### config.mk
export PLATFORM = ihp-sg13g2
export DESIGN_NAME = gpt_data_reg
export DESIGN_NICKNAME = d
export VERILOG_FILES = /design/src/rtl/gpt_data_reg.sv
export SDC_FILE = /design/constraint.sdc
export NUM_CORES = 1
export LEC_CHECK = 0
export BUFFER_PORTS_ARGS = -buffer_cell sg13g2_buf_2
export CORE_MARGIN = 20
export CORE_UTILIZATION = 42
export DETAILED_ROUTE_END_ITERATION = 8
export GPL_TIMING_DRIVEN = 1
export PLACE_DENSITY = 0.72
export SLEW_MARGIN = 30
export SYNTH_ARGS = -nofsm -noshare
export SYNTH_HDL_FRONTEND = slang
export SYNTH_SLANG_ARGS = --single-unit
### constraint.sdc
create_clock -name clk -period 1.58 [get_ports clk]
set_input_delay 0.158 -clock clk [delete_from_list [all_inputs] [get_ports clk]]
set_output_delay 0.158 -clock clk [all_outputs]
set_load 0.05 [all_outputs]
### src/rtl/gpt_data_reg.sv
// gpt_data_reg: four-entry general-purpose operand register file.
//   One synchronous write port loaded from the data bus, two independent
//   combinational read ports feeding the ALU operands, and all four
//   registers exposed continuously for the I/O and observation paths.
//
// Ports:
//   clk        rising-edge clock
//   rst_n      synchronous active-low reset, clears Q0-Q3, wins over WE
//   D          write data
//   WE         write enable (active-high)
//   add        write address, 0..3 -> Q0..Q3
//   cha, chb   read addresses for ports A and B
//   Q0-Q3      register contents, straight from the flops
//   B0-B3      data outputs, identical copies of Q0-Q3 (no enable, no high-Z)
//   Da, Db     read port data, Q[cha] / Q[chb]
//
// Build option:
//   GPT_DATAREG_BYPASS_EN  when defined, a read port whose address matches
//                          an active write (rst_n=1, WE=1) returns D directly
//                          instead of the old register contents. Q/B outputs
//                          are never forwarded.
module gpt_data_reg #(
  parameter int WIDTH = 8
) (
  input  logic             clk,
  input  logic             rst_n,
  input  logic [WIDTH-1:0] D,
  input  logic             WE,
  input  logic [1:0]       add,
  input  logic [1:0]       cha,
  input  logic [1:0]       chb,
  output logic [WIDTH-1:0] Q0,
  output logic [WIDTH-1:0] Q1,
  output logic [WIDTH-1:0] Q2,
  output logic [WIDTH-1:0] Q3,
  output logic [WIDTH-1:0] B0,
  output logic [WIDTH-1:0] B1,
  output logic [WIDTH-1:0] B2,
  output logic [WIDTH-1:0] B3,
  output logic [WIDTH-1:0] Da,
  output logic [WIDTH-1:0] Db
);

  logic [WIDTH-1:0] regs [4];
  logic [WIDTH-1:0] mux_a;
  logic [WIDTH-1:0] mux_b;

  always_ff @(posedge clk) begin
    if (!rst_n) begin
      for (int unsigned i = 0; i < 4; i++) begin
        regs[i] <= '0;
      end
    end else if (WE) begin
      regs[add] <= D;
    end
  end

  assign Q0 = regs[0];
  assign Q1 = regs[1];
  assign Q2 = regs[2];
  assign Q3 = regs[3];

  assign B0 = regs[0];
  assign B1 = regs[1];
  assign B2 = regs[2];
  assign B3 = regs[3];

  always_comb begin
    mux_a = regs[cha];
    mux_b = regs[chb];
  end

`ifdef GPT_DATAREG_BYPASS_EN
  logic wr_active;
  assign wr_active = rst_n && WE;

  always_comb begin
    Da = mux_a;
    Db = mux_b;
    if (wr_active && (cha == add)) Da = D;
    if (wr_active && (chb == add)) Db = D;
  end
`else
  always_comb begin
    Da = mux_a;
    Db = mux_b;
  end
`endif

endmodule

Word level (Yosys, flattened, before mapping)
Memories as Yosys holds them, arrays and structs flattened.
Index checks and enable logic that the tools add are counted.
- flip-flop bits (word level): 0
- word-level logic and storage cells: 9
- bits of input ports: 17
- memories kept: 1
- RAM bits: 32
- output and inout port bits: 80
- multiplexer cells: 7
- reductions and logical operators: 1
- memory list (name ; depth ; width ; rd ports ; clocked after Yosys merged registers in ; write ports ; line ; RTL):
    regs ; 4 ; 8 ; 6 ; 0 ; 4 ; 44 ; logic [WIDTH-1:0] regs [4];
- operators with widths (kind ; number):
    8-bit 2-to-1 mux ; 1
    8-bit OR reduction ; 1
    1-bit 2-to-1 mux ; 5
    2-bit 2-to-1 mux ; 1

Depth between registers and ports, before layout
Gate-level depths: netlist of run 1.
- word-level depth: 5
- gate-level depth with buffers: 5
- gate-level depth less buffers: 3

Least setup slack after synthesis of run 1
No wires, ideal clock.
- path kind: flip-flop to output port
- start: memory regs[2][7]
- end: output Da[7]
- cell stages (with the launch flop): 2
- buffers on the path: 0
- slack: 0.717 ns
- data arrival time: 0.705 ns
- cells stage by stage: dfrbpq_1 -> mux4_1
- RTL lines (element ; line ; RTL):
    start: declaration ; 44 ;
    end: declaration ; 40 ; output logic [WIDTH-1:0] Da,

Worst setup path after layout of run 1
- start: input cha[0]
- end: output Da[7]
- cells in the longest elaborated chain, start to end: 1
- RTL lines (element ; line ; RTL):
    start: declaration ; 30 ; input logic [1:0] cha,
    memory 4 x 8 bit ; -- ;
Every way passes these cells.

==> qor.txt, run 1 <==
Cell Rows - 23
Die ar. - 17200 µm²
Leak - 246 nW
setup ws final - 0.608 ns
startpoint types - input pin
setup TNS - 0 ns
DR vias - 1422
Crit path required time - 1.42 ns
worst skew pair latency - 0.22 ns
initial antenna violation count - 0
CTS tree - built
Starting Density - 44.4%
most used cell, CP - buf_2
Worst EP arrival - 0.81 ns
postcts setup bufs - 0
Worst path max stage delay - 0.29 ns
Slew HR - 90.4%
synthesized flop and latch total - 32
CP Max Fanout - 8
Top Usage Layer GRT - Metal2
Routed Antenna Nets - 0
Hold Path Class - input pin to flop
max-fanout violation count - 0
core area - 7890 µm²
DRC viols - 0
commonest cells after routing, fill and taps aside - buf_2 (97), dfrbpq_1 (32), tiehi (32), nand3_1 (25), o21ai_1 (24)
Yosys warnings - 1
drt wl/cell - 28.3 µm
Final #Nets - 300
Highest Clock Rate - 1030 MHz
clock buffer depth - 2
Cell Count, Final, Fillers Out - 281
placed insts - 272
# clock sinks - 32
Die Wd - 131 µm
Largest register FFs - 32
Buf/Inv on CP - 2
drt first-iter violations - 28
biggest regs - regs x32
slowest cell on the critical path - mux4_1
status - finished, final reports clean
Worst Skew - 0 ns
CP delay by family, top - buffers and inverters
crit path kind - input pin to output pin
GRT Total Usage - 6.36%
post_cts resized - 0
worst-path cell chain - buf_2, mux4_1, buf_2
vias per cell - 5.06
Slew Limit Fails - 0
Clk pin slew, worst setup/hold paths - 0.04 ns
Final Hold Vio Count - 0
Power, Total - 0.00185 W
Metal2 usage - 16.2%
pre-CTS setup slack - 0.606 ns
DR pass1 iterations - 3
largest net degree at the start of global routing - 9
Final Setup Violations - 0
routability cong. - 0.582
port buffer count - 96
Worst Max-Slew Pin Slew - 0.240 ns
TritonCTS Buffers - 9
Power per Cell Area - 429 nW/µm²
Seq/Total Area, Yosys - 44.8%
grt Metal4 use - 0%
max-cap viol count - 0
Distinct cells, synth - 17
Final Cycle Share - 61.5%
Congestion Overflow GR - 0
number of I/O pins - 97
Die Height - 131 µm
Fin Hold WS - 0.160 ns
H-tree levels - 3
mapped cell area - 3500 µm²
commonest non-fill, non-tap cell in the layout - buf_2
synthesis-to-layout area growth - 23.1%
Hold Buf Count CTS - 0
Clock Tree Root - buf_4
global-route wire length before repair - 11.4 mm
Metal3 usage - 10.0%
Peak VDD IR - 4.07 mV
vias in the first global route - 1482
fin crit period - 0.972 ns
antenna cells - 0
share of layout cells above drive strength 1 - 38.4%
most flop-heavy register - regs
RSZ-0062 raised after global routing - false
WL final - 7.95 mm
post-detail-place hpwl - 6.35 mm
synthesized instance count - 181
number of well taps - 0
crit end category - output pin
synthesized area per cell - 19.3 µm²
-- worst register-to-register path, stage delays in order, from the launching register on --
cell and delay, ns:
dfrbpq_1 0.23, and2_1 0.11, mux2_1 0.09
-- through the flow --
stage	cell area (µm²)	util [%]
after CTS	4310	54.6
after detailed placement	4180	53.0
after floorplan	3730	-
after global routing	4310	54.6
final	4310	54.6
after global placement	4180	53.0
-- area by class of cell --
class                   instances  area [µm²]
clock buffers                   9         131
multi-input cells              93        1380
inverters                       8        43.5
flip-flops and latches         32        1570
fillers                       459        3580
repair buffers                107         953
tie cells                      32         232
-- cells in the mapped netlist --
| master | n | area [µm²] |
|---|---|---|
| buf_2 | 2 | 18.1 |
| nand3b_1 | 2 | 25.4 |
| dfrbpq_1 | 32 | 1570 |
| buf_4 | 5 | 72.6 |
| buf_16 | 1 | 45.4 |
| buf_1 | 34 | 247 |
| and2_1 | 8 | 72.6 |
| buf_8 | 5 | 118 |
| mux2_1 | 8 | 145 |
| nand2b_2 | 1 | 14.5 |
| tiehi | 1 | 7.26 |
| nor2b_2 | 1 | 12.7 |
| inv_1 | 8 | 43.5 |
| o21ai_1 | 24 | 218 |
| nand2_1 | 8 | 58.1 |
| nand3_1 | 25 | 227 |
| mux4_1 | 16 | 610 |
-- path summary, 6_finish.rpt --
check / cells after the start / slack, ns / from / end
max: 3 / 0.61 / cha[0] / Da[7]
min: 3 / 0.16 / D[6] / regs[3][6]
max reg2reg: 2 / 1.05 / regs[0][3] / regs[0][3]
min reg2reg: 2 / 0.33 / regs[1][4] / regs[1][4]
-- per-layer routing --
metal   vias up  wire length, µm
Metal1      820                -
Metal3        4             3550
Metal5        -                0
Metal2      598             4370
Metal4        0               31
-- cells by family after synthesis --
kind of cell / Yosys count / share of synthesized area (%)
multiplexers: 24 / 21.6
flip-flops: 32 / 44.8
buffers and inverters: 55 / 15.5
AO/OA/AOI/OAI: 24 / 6.22
other: 1 / 0.207
AND/OR/NAND/NOR: 45 / 11.7
-- report_power, final --
part,switching [W],internal (W)
registers,0.0000194,0.00113
clock network,0.000181,0.000208
logic,0.000198,0.000112
(Power assumes the default switching activity.)
==> inputs of run 2 (changes only) <==
==> constraint.sdc (replaced) <==
create_clock -name clk -period 1 [get_ports clk]
set_input_delay 0.1 -clock clk [delete_from_list [all_inputs] [get_ports clk]]
set_output_delay 0.1 -clock clk [all_outputs]
set_load 0.05 [all_outputs]
==> qor.txt, run 2 (synthesized netlist as in run 1, its figures left out) <==
status - finished, final reports clean
Leak - 243 nW (-1.2%)
biggest regs - regs x32
vias per cell - 5.14 (+1.6%)
max-fanout violation count - 0 (unchanged)
DRC viols - 0 (unchanged)
number of I/O pins - 97 (unchanged)
commonest non-fill, non-tap cell in the layout - buf_2
crit end category - output pin
H-tree levels - 3 (unchanged)
TritonCTS Buffers - 9 (unchanged)
port buffer count - 96 (unchanged)
Highest Clock Rate - 1120 MHz
Hold Path Depth - 3 (unchanged)
Peak VDD IR - 2.86 mV (-30%)
Worst EP arrival - 0.79 ns (-0.02 ns)
Final Cell Area - 4330 µm² (+0.51%)
Slew Limit Fails - 0 (unchanged)
Die Height - 131 µm (unchanged)
antenna cells - 0 (unchanged)
# clock sinks - 32 (unchanged)
crit path kind - flop to output pin
Crit path required time - 0.90 ns (-0.52 ns)
number of well taps - 0 (unchanged)
max-cap viol count - 0 (unchanged)
post_cts resized - 0 (unchanged)
share of layout cells above drive strength 1 - 38.0% (-0.41 points)
synthesis-to-layout area growth - 23.7%
drt first-iter violations - 54 (+93%)
Hold Path Class - input pin to flop
Final #Nets - 303 (+1.0%)
fin crit period - 0.894 ns
CP Max Fanout - 5 (-3)
Cell Rows - 23 (unchanged)
Final Hold Vio Count - 0 (unchanged)
initial antenna violation count - 0 (unchanged)
Worst Max-Slew Pin Slew - 0.231 ns (-0.00886 ns)
Power per Cell Area - 676 nW/µm² (+58%)
drt wl/cell - 28.0 µm (-1.1%)
startpoint types - flop
utilization of the core after routing - 54.9% (+0.28 points)
global-route wire length before repair - 11.5 mm (+1.5%)
post-detail-place hpwl - 6.36 mm (+0.12%)
Final Cycle Share - 89.4%
CTS tree - built
GRT Total Usage - 6.35% (-0.012 points)
dpl cell area - 4200 µm² (+0.52%)
WL final - 7.95 mm (unchanged)
Starting Density - 44.4% (unchanged)
core area - 7890 µm² (unchanged)
Clock Tree Root - buf_4
vias in the first global route - 1597 (+7.8%)
postcts setup bufs - 0 (unchanged)
Largest register FFs - 32 (unchanged)
routability cong. - 0.584 (+0.19%)
Congestion Overflow GR - 0 (unchanged)
setup TNS - 0 ns (unchanged)
commonest cells after routing, fill and taps aside - buf_2 (97), dfrbpq_1 (32), tiehi (32), nand3_1 (25), o21ai_1 (24)
Hold Buf Count CTS - 0 (unchanged)
largest net degree at the start of global routing - 9 (unchanged)
Die Wd - 131 µm (unchanged)
most flop-heavy register - regs
Final Setup Violations - 0 (unchanged)
clock buffer depth - 2 (unchanged)
DR pass1 iterations - 4 (+1)
worst skew pair latency - 0.22 ns (about the same)
Routed Antenna Nets - 0 (unchanged)
Die ar. - 17200 µm² (unchanged)
DR vias - 1460 (+2.7%)
Worst Skew - 0 ns (unchanged)
Clk pin slew, worst setup/hold paths - 0.04 ns (about the same)
Slew HR - 90.8% (+0.35 points)
RSZ-0062 raised after global routing - false
worst reg-to-reg path cell count - 2 (unchanged)
Power, Total - 0.00293 W (+58%)
run 2: changes by cell type in the layout (fill, tap and decap cells not counted):
cell   previous run  this run
buf_1            10        13
run 2: power by group:
group	internal (W)	total, W	switching [W]
Clock	0.000328	0.000619	0.000291
Combinational	0.000179	0.000493	0.000313
Sequential	0.00178	0.00181	0.0000305
Total	0.00229	0.00293	0.000635
run 2: through the flow:
step / hold slack (ns) / instances / setup WS [ns]
finish: 0.108 / 284 / 0.106
global route: 0.100 / 284 / 0.0409
CTS: 0.0985 / 284 / 0.0794
detailed placement: 0.322 / 275 / 0.147
global placement: 0.314 / 275 / 0.142
floorplan: 0.244 / 212 / 0.195
run 2: worst paths after layout:
kind,start,end,slack (ns)
worst max-delay path,regs[2][7],Da[7],0.11
worst min-delay path,D[4],regs[2][4],0.11
worst max register to register,regs[0][6],regs[0][6],0.47
worst min register to register,regs[1][6],regs[1][6],0.33
run 2: layout make-up:
cell class,count,area [µm²]
fillers,464,3560
flip-flops and latches,32,1570
multi-input cells,93,1380
repair buffers,110,974
tie cells,32,232
clock buffers,9,131
inverters,8,43.5
run 2: per-layer routing:
metal / wire, µm / global-route usage (%)
Metal5: 0 / 0
Metal4: 1 / 0
Metal2: 4250 / 15.8
Metal3: 3710 / 10.3
run 2: worst max-delay path, stage by stage, from the launching register on:
cell and delay, ns:
dfrbpq_1 0.22, mux4_1 0.20, buf_2 0.15
==> inputs of run 3 (changes only) <==
--- a/config.mk
+++ b/config.mk
@@ -5,12 +5,12 @@
 export SDC_FILE = /design/constraint.sdc
 export NUM_CORES = 1
 export LEC_CHECK = 0
+export ABC_AREA = 1
 export BUFFER_PORTS_ARGS = -buffer_cell sg13g2_buf_2
 export CORE_MARGIN = 20
 export CORE_UTILIZATION = 42
 export DETAILED_ROUTE_END_ITERATION = 8
-export GPL_TIMING_DRIVEN = 1
-export PLACE_DENSITY = 0.72
+export PLACE_DENSITY = 0.71
 export SLEW_MARGIN = 30
 export SYNTH_ARGS = -nofsm -noshare
 export SYNTH_HDL_FRONTEND = slang
==> qor.txt, run 3 <==
status - finished, final reports clean
synthesis-to-layout area growth - 28.7%
DR pass1 iterations - 4 (unchanged)
Worst Setup SP - regs[3][1]
share of layout cells above drive strength 1 - 32.5% (-5.6 points)
max-fanout violation count - 0 (unchanged)
Highest Clock Rate - 1070 MHz (-4.2%)
Slew HR - 92.5% (+1.7 points)
Crit path required time - 0.90 ns (about the same)
Seq. cell area - 1580 µm² (+0.58%)
routability cong. - 0.522 (-11%)
Final #Nets - 401 (+32%)
Worst Skew - 0 ns (unchanged)
WL final - 9.76 mm (+23%)
Top Usage Layer GRT - Metal2
H-tree levels - 3 (unchanged)
synthesized area per cell - 13.1 µm² (-32%)
mux share of post-synthesis cell area - 0% (-22 points)
Yosys warnings - 1 (unchanged)
Yosys top cell area share - 43.8% (-0.92 points)
GRT Total Usage - 7.59% (+1.2 points)
DR vias - 2054 (+41%)
most flop-heavy register - regs
crit path kind - flop to output pin
internal reg-to-reg setup slack - 0.50 ns (+0.03 ns)
Final Cycle Share - 93.3% (+3.9 points)
Seq/Total Area, Yosys - 43.8% (-0.92 points)
drt wl/cell - 25.6 µm (-8.7%)
Peak VDD IR - 7.64 mV (+170%)
Metal2 usage - 19.8% (+4.0 points)
post-detail-place hpwl - 7.91 mm (+24%)
startpoint types - flop
vias in the first global route - 1971 (+23%)
worst r2r src - regs[1][6]
Power per Cell Area - 689 nW/µm² (+2.0%)
Metal3 usage - 11.6% (+1.3 points)
largest net degree at the start of global routing - 9 (unchanged)
Clock Tree Root - buf_4
reg-to-reg endpoint - regs[1][6]
number of I/O pins - 97 (unchanged)
max-cap viol count - 0 (unchanged)
Final Setup Violations - 0 (unchanged)
number of well taps - 0 (unchanged)
Simple-Gate Fraction of Synth Area - 24.8% (+13 points)
postcts setup bufs - 0 (unchanged)
main combinational cell family by area after synthesis - simple AND/OR/NAND/NOR gates
area leader, netlist - dfrbpq_1
synthesized flop and latch total - 32 (unchanged)
Hold Path Class - input pin to flop
commonest non-fill, non-tap cell in the layout - buf_2
antenna cells - 0 (unchanged)
worst-path cell chain - a21oi_1, a22oi_1, buf_8
Final Hold Vio Count - 0 (unchanged)
CP Max Fanout - 5 (unchanged)
fin crit period - 0.933 ns (+0.0391 ns)
mapped cell area - 3580 µm² (+2.1%)
global-route wire length before repair - 14.3 mm (+24%)
Distinct cells, synth - 17 (unchanged)
filler cell count - 483 (+4.1%)
Worst path max stage delay - 0.22 ns (about the same)
Hold Path Depth - 3 (unchanged)
TritonCTS Buffers - 9 (unchanged)
Worst Max-Slew Pin Slew - 0.187 ns (-0.0438 ns)
vias per cell - 5.38 (+4.6%)
Die ar. - 17500 µm² (+1.5%)
worst reg-to-reg path cell count - 2 (unchanged)
synthesized instance count - 272 (+50%)
slowest cell on the critical path - dfrbpq_2
commonest cells after routing, fill and taps aside - buf_2 (96), nand2_1 (73), a21oi_1 (40), tiehi (32), dfrbpq_1 (27)
DRC viols - 0 (unchanged)
# clock sinks - 32 (unchanged)
Die Height - 132 µm (+0.73%)
setup TNS - 0 ns (unchanged)
worst skew pair latency - 0.22 ns (about the same)
Largest register FFs - 32 (unchanged)
Slew Limit Fails - 0 (unchanged)
initial antenna violation count - 0 (unchanged)
Leak - 231 nW (-4.8%)
xor and xnor area share after synthesis - 0% (unchanged)
grt Metal4 use - 0% (unchanged)
beginning of the worst hold path - D[4]
top_reg_cell synth - dfrbpq_1
drt first-iter violations - 116 (+110%)
complex-gate fraction of the synthesized area - 17.3% (+11 points)
Hold Path End - regs[2][4]
utilization of the core after routing - 57.7% (+2.8 points)
port buffer count - 96 (unchanged)
Cell Rows - 23 (unchanged)
Routed Antenna Nets - 0 (unchanged)
Clk pin slew, worst setup/hold paths - 0.04 ns (about the same)
Starting Density - 44.9% (+0.47 points)
Die Wd - 132 µm (+0.73%)
most instantiated library cell after synthesis - nand2_1
most frequent cells after synthesis - nand2_1 (73), a21oi_1 (40), buf_1 (37), dfrbpq_1 (32), nand3_1 (25)
Synth area leaders - dfrbpq_1 (44%), nand2_1 (15%), a21oi_1 (10%)
core area - 7970 µm² (+1.1%)
RSZ-0062 raised after global routing - false
crit end category - output pin
CTS tree - built
clock buffer depth - 2 (unchanged)
Worst EP arrival - 0.83 ns (+0.04 ns)
Congestion Overflow GR - 0 (unchanged)
multi-input logic area - 1510 µm² (+8.9%)
biggest regs - regs x32
-- run 3: changes by cell type in the layout (fill, tap and decap cells not counted), sizes merged, moves of 15 or more --
cell   change
a21oi     +40
nand2     +69
mux4      -16
a22oi     +16
o21ai     -15
-- run 3: what timing repair did --
item / in CTS / in global routing
resized for setup: 0 / 10
hold buffers: 0 / 0
setup endpoints to repair: 0 / 5
-- run 3: cell type report --
| cell class | count | share of cell area [%] |
|---|---|---|
| flip-flops and latches | 32 | 34.3 |
| multi-input cells | 177 | 32.7 |
| repair buffers | 116 | 22.9 |
| tie cells | 32 | 5.05 |
| clock buffers | 9 | 2.84 |
| inverters | 16 | 2.21 |
-- run 3: metal layers --
layer	wire [µm]	up-vias
Metal5	12	-
Metal4	421	2
Metal3	4090	66
Metal2	5240	896
Metal1	-	1090
-- run 3: critical path: cells and delay by family (launching register included) --
family          cells  cell delay (ns)
compound gates      2             0.26
flops               1             0.22
buf+inv             1             0.14
-- run 3: per-stage QoR --
| stage | std cells | area (µm²) | setup WS [ns] | total power [W] | hold WS (ns) |
|---|---|---|---|---|---|
| CTS | 382 | 4560 | 0.00218 | 0.00317 | 0.0608 |
| global route | 382 | 4600 | 0.00359 | 0.00328 | 0.0583 |
| detailed placement | 373 | 4430 | 0.126 | 0.00254 | 0.298 |
| floorplan | 303 | 3800 | 0.101 | 0.00234 | 0.199 |
| global placement | 373 | 4430 | 0.164 | 0.00254 | 0.295 |
| finish | 382 | 4600 | 0.0668 | 0.00317 | 0.0694 |
-- run 3: how the worst max path moves through the flow --
| stage | to | slack (ns) | depth (start not counted) |
|---|---|---|---|
| after CTS | Da[1] | 0.002 | 3 |
| final | Da[1] | 0.07 | 3 |
| after detailed placement | Da[1] | 0.13 | 5 |
| after floorplan | Db[6] | 0.10 | 4 |
| after global routing | Da[2] | 0.004 | 3 |
| after global placement | Da[1] | 0.16 | 5 |
-- run 3: report_power, final --
part	switching [W]	internal [W]
clock network	0.000307	0.000329
logic	0.000493	0.000177
registers	0.0000558	0.00181
total	0.000856	0.00231
-- run 3: cell families (layout without fill, tap and decap cells) --
logic type | after synthesis | count (layout)
simple gates | 112 | 112
compound gates | 65 | 65
buf+inv | 62 | 141
flops | 32 | 32
other cells | 1 | 32
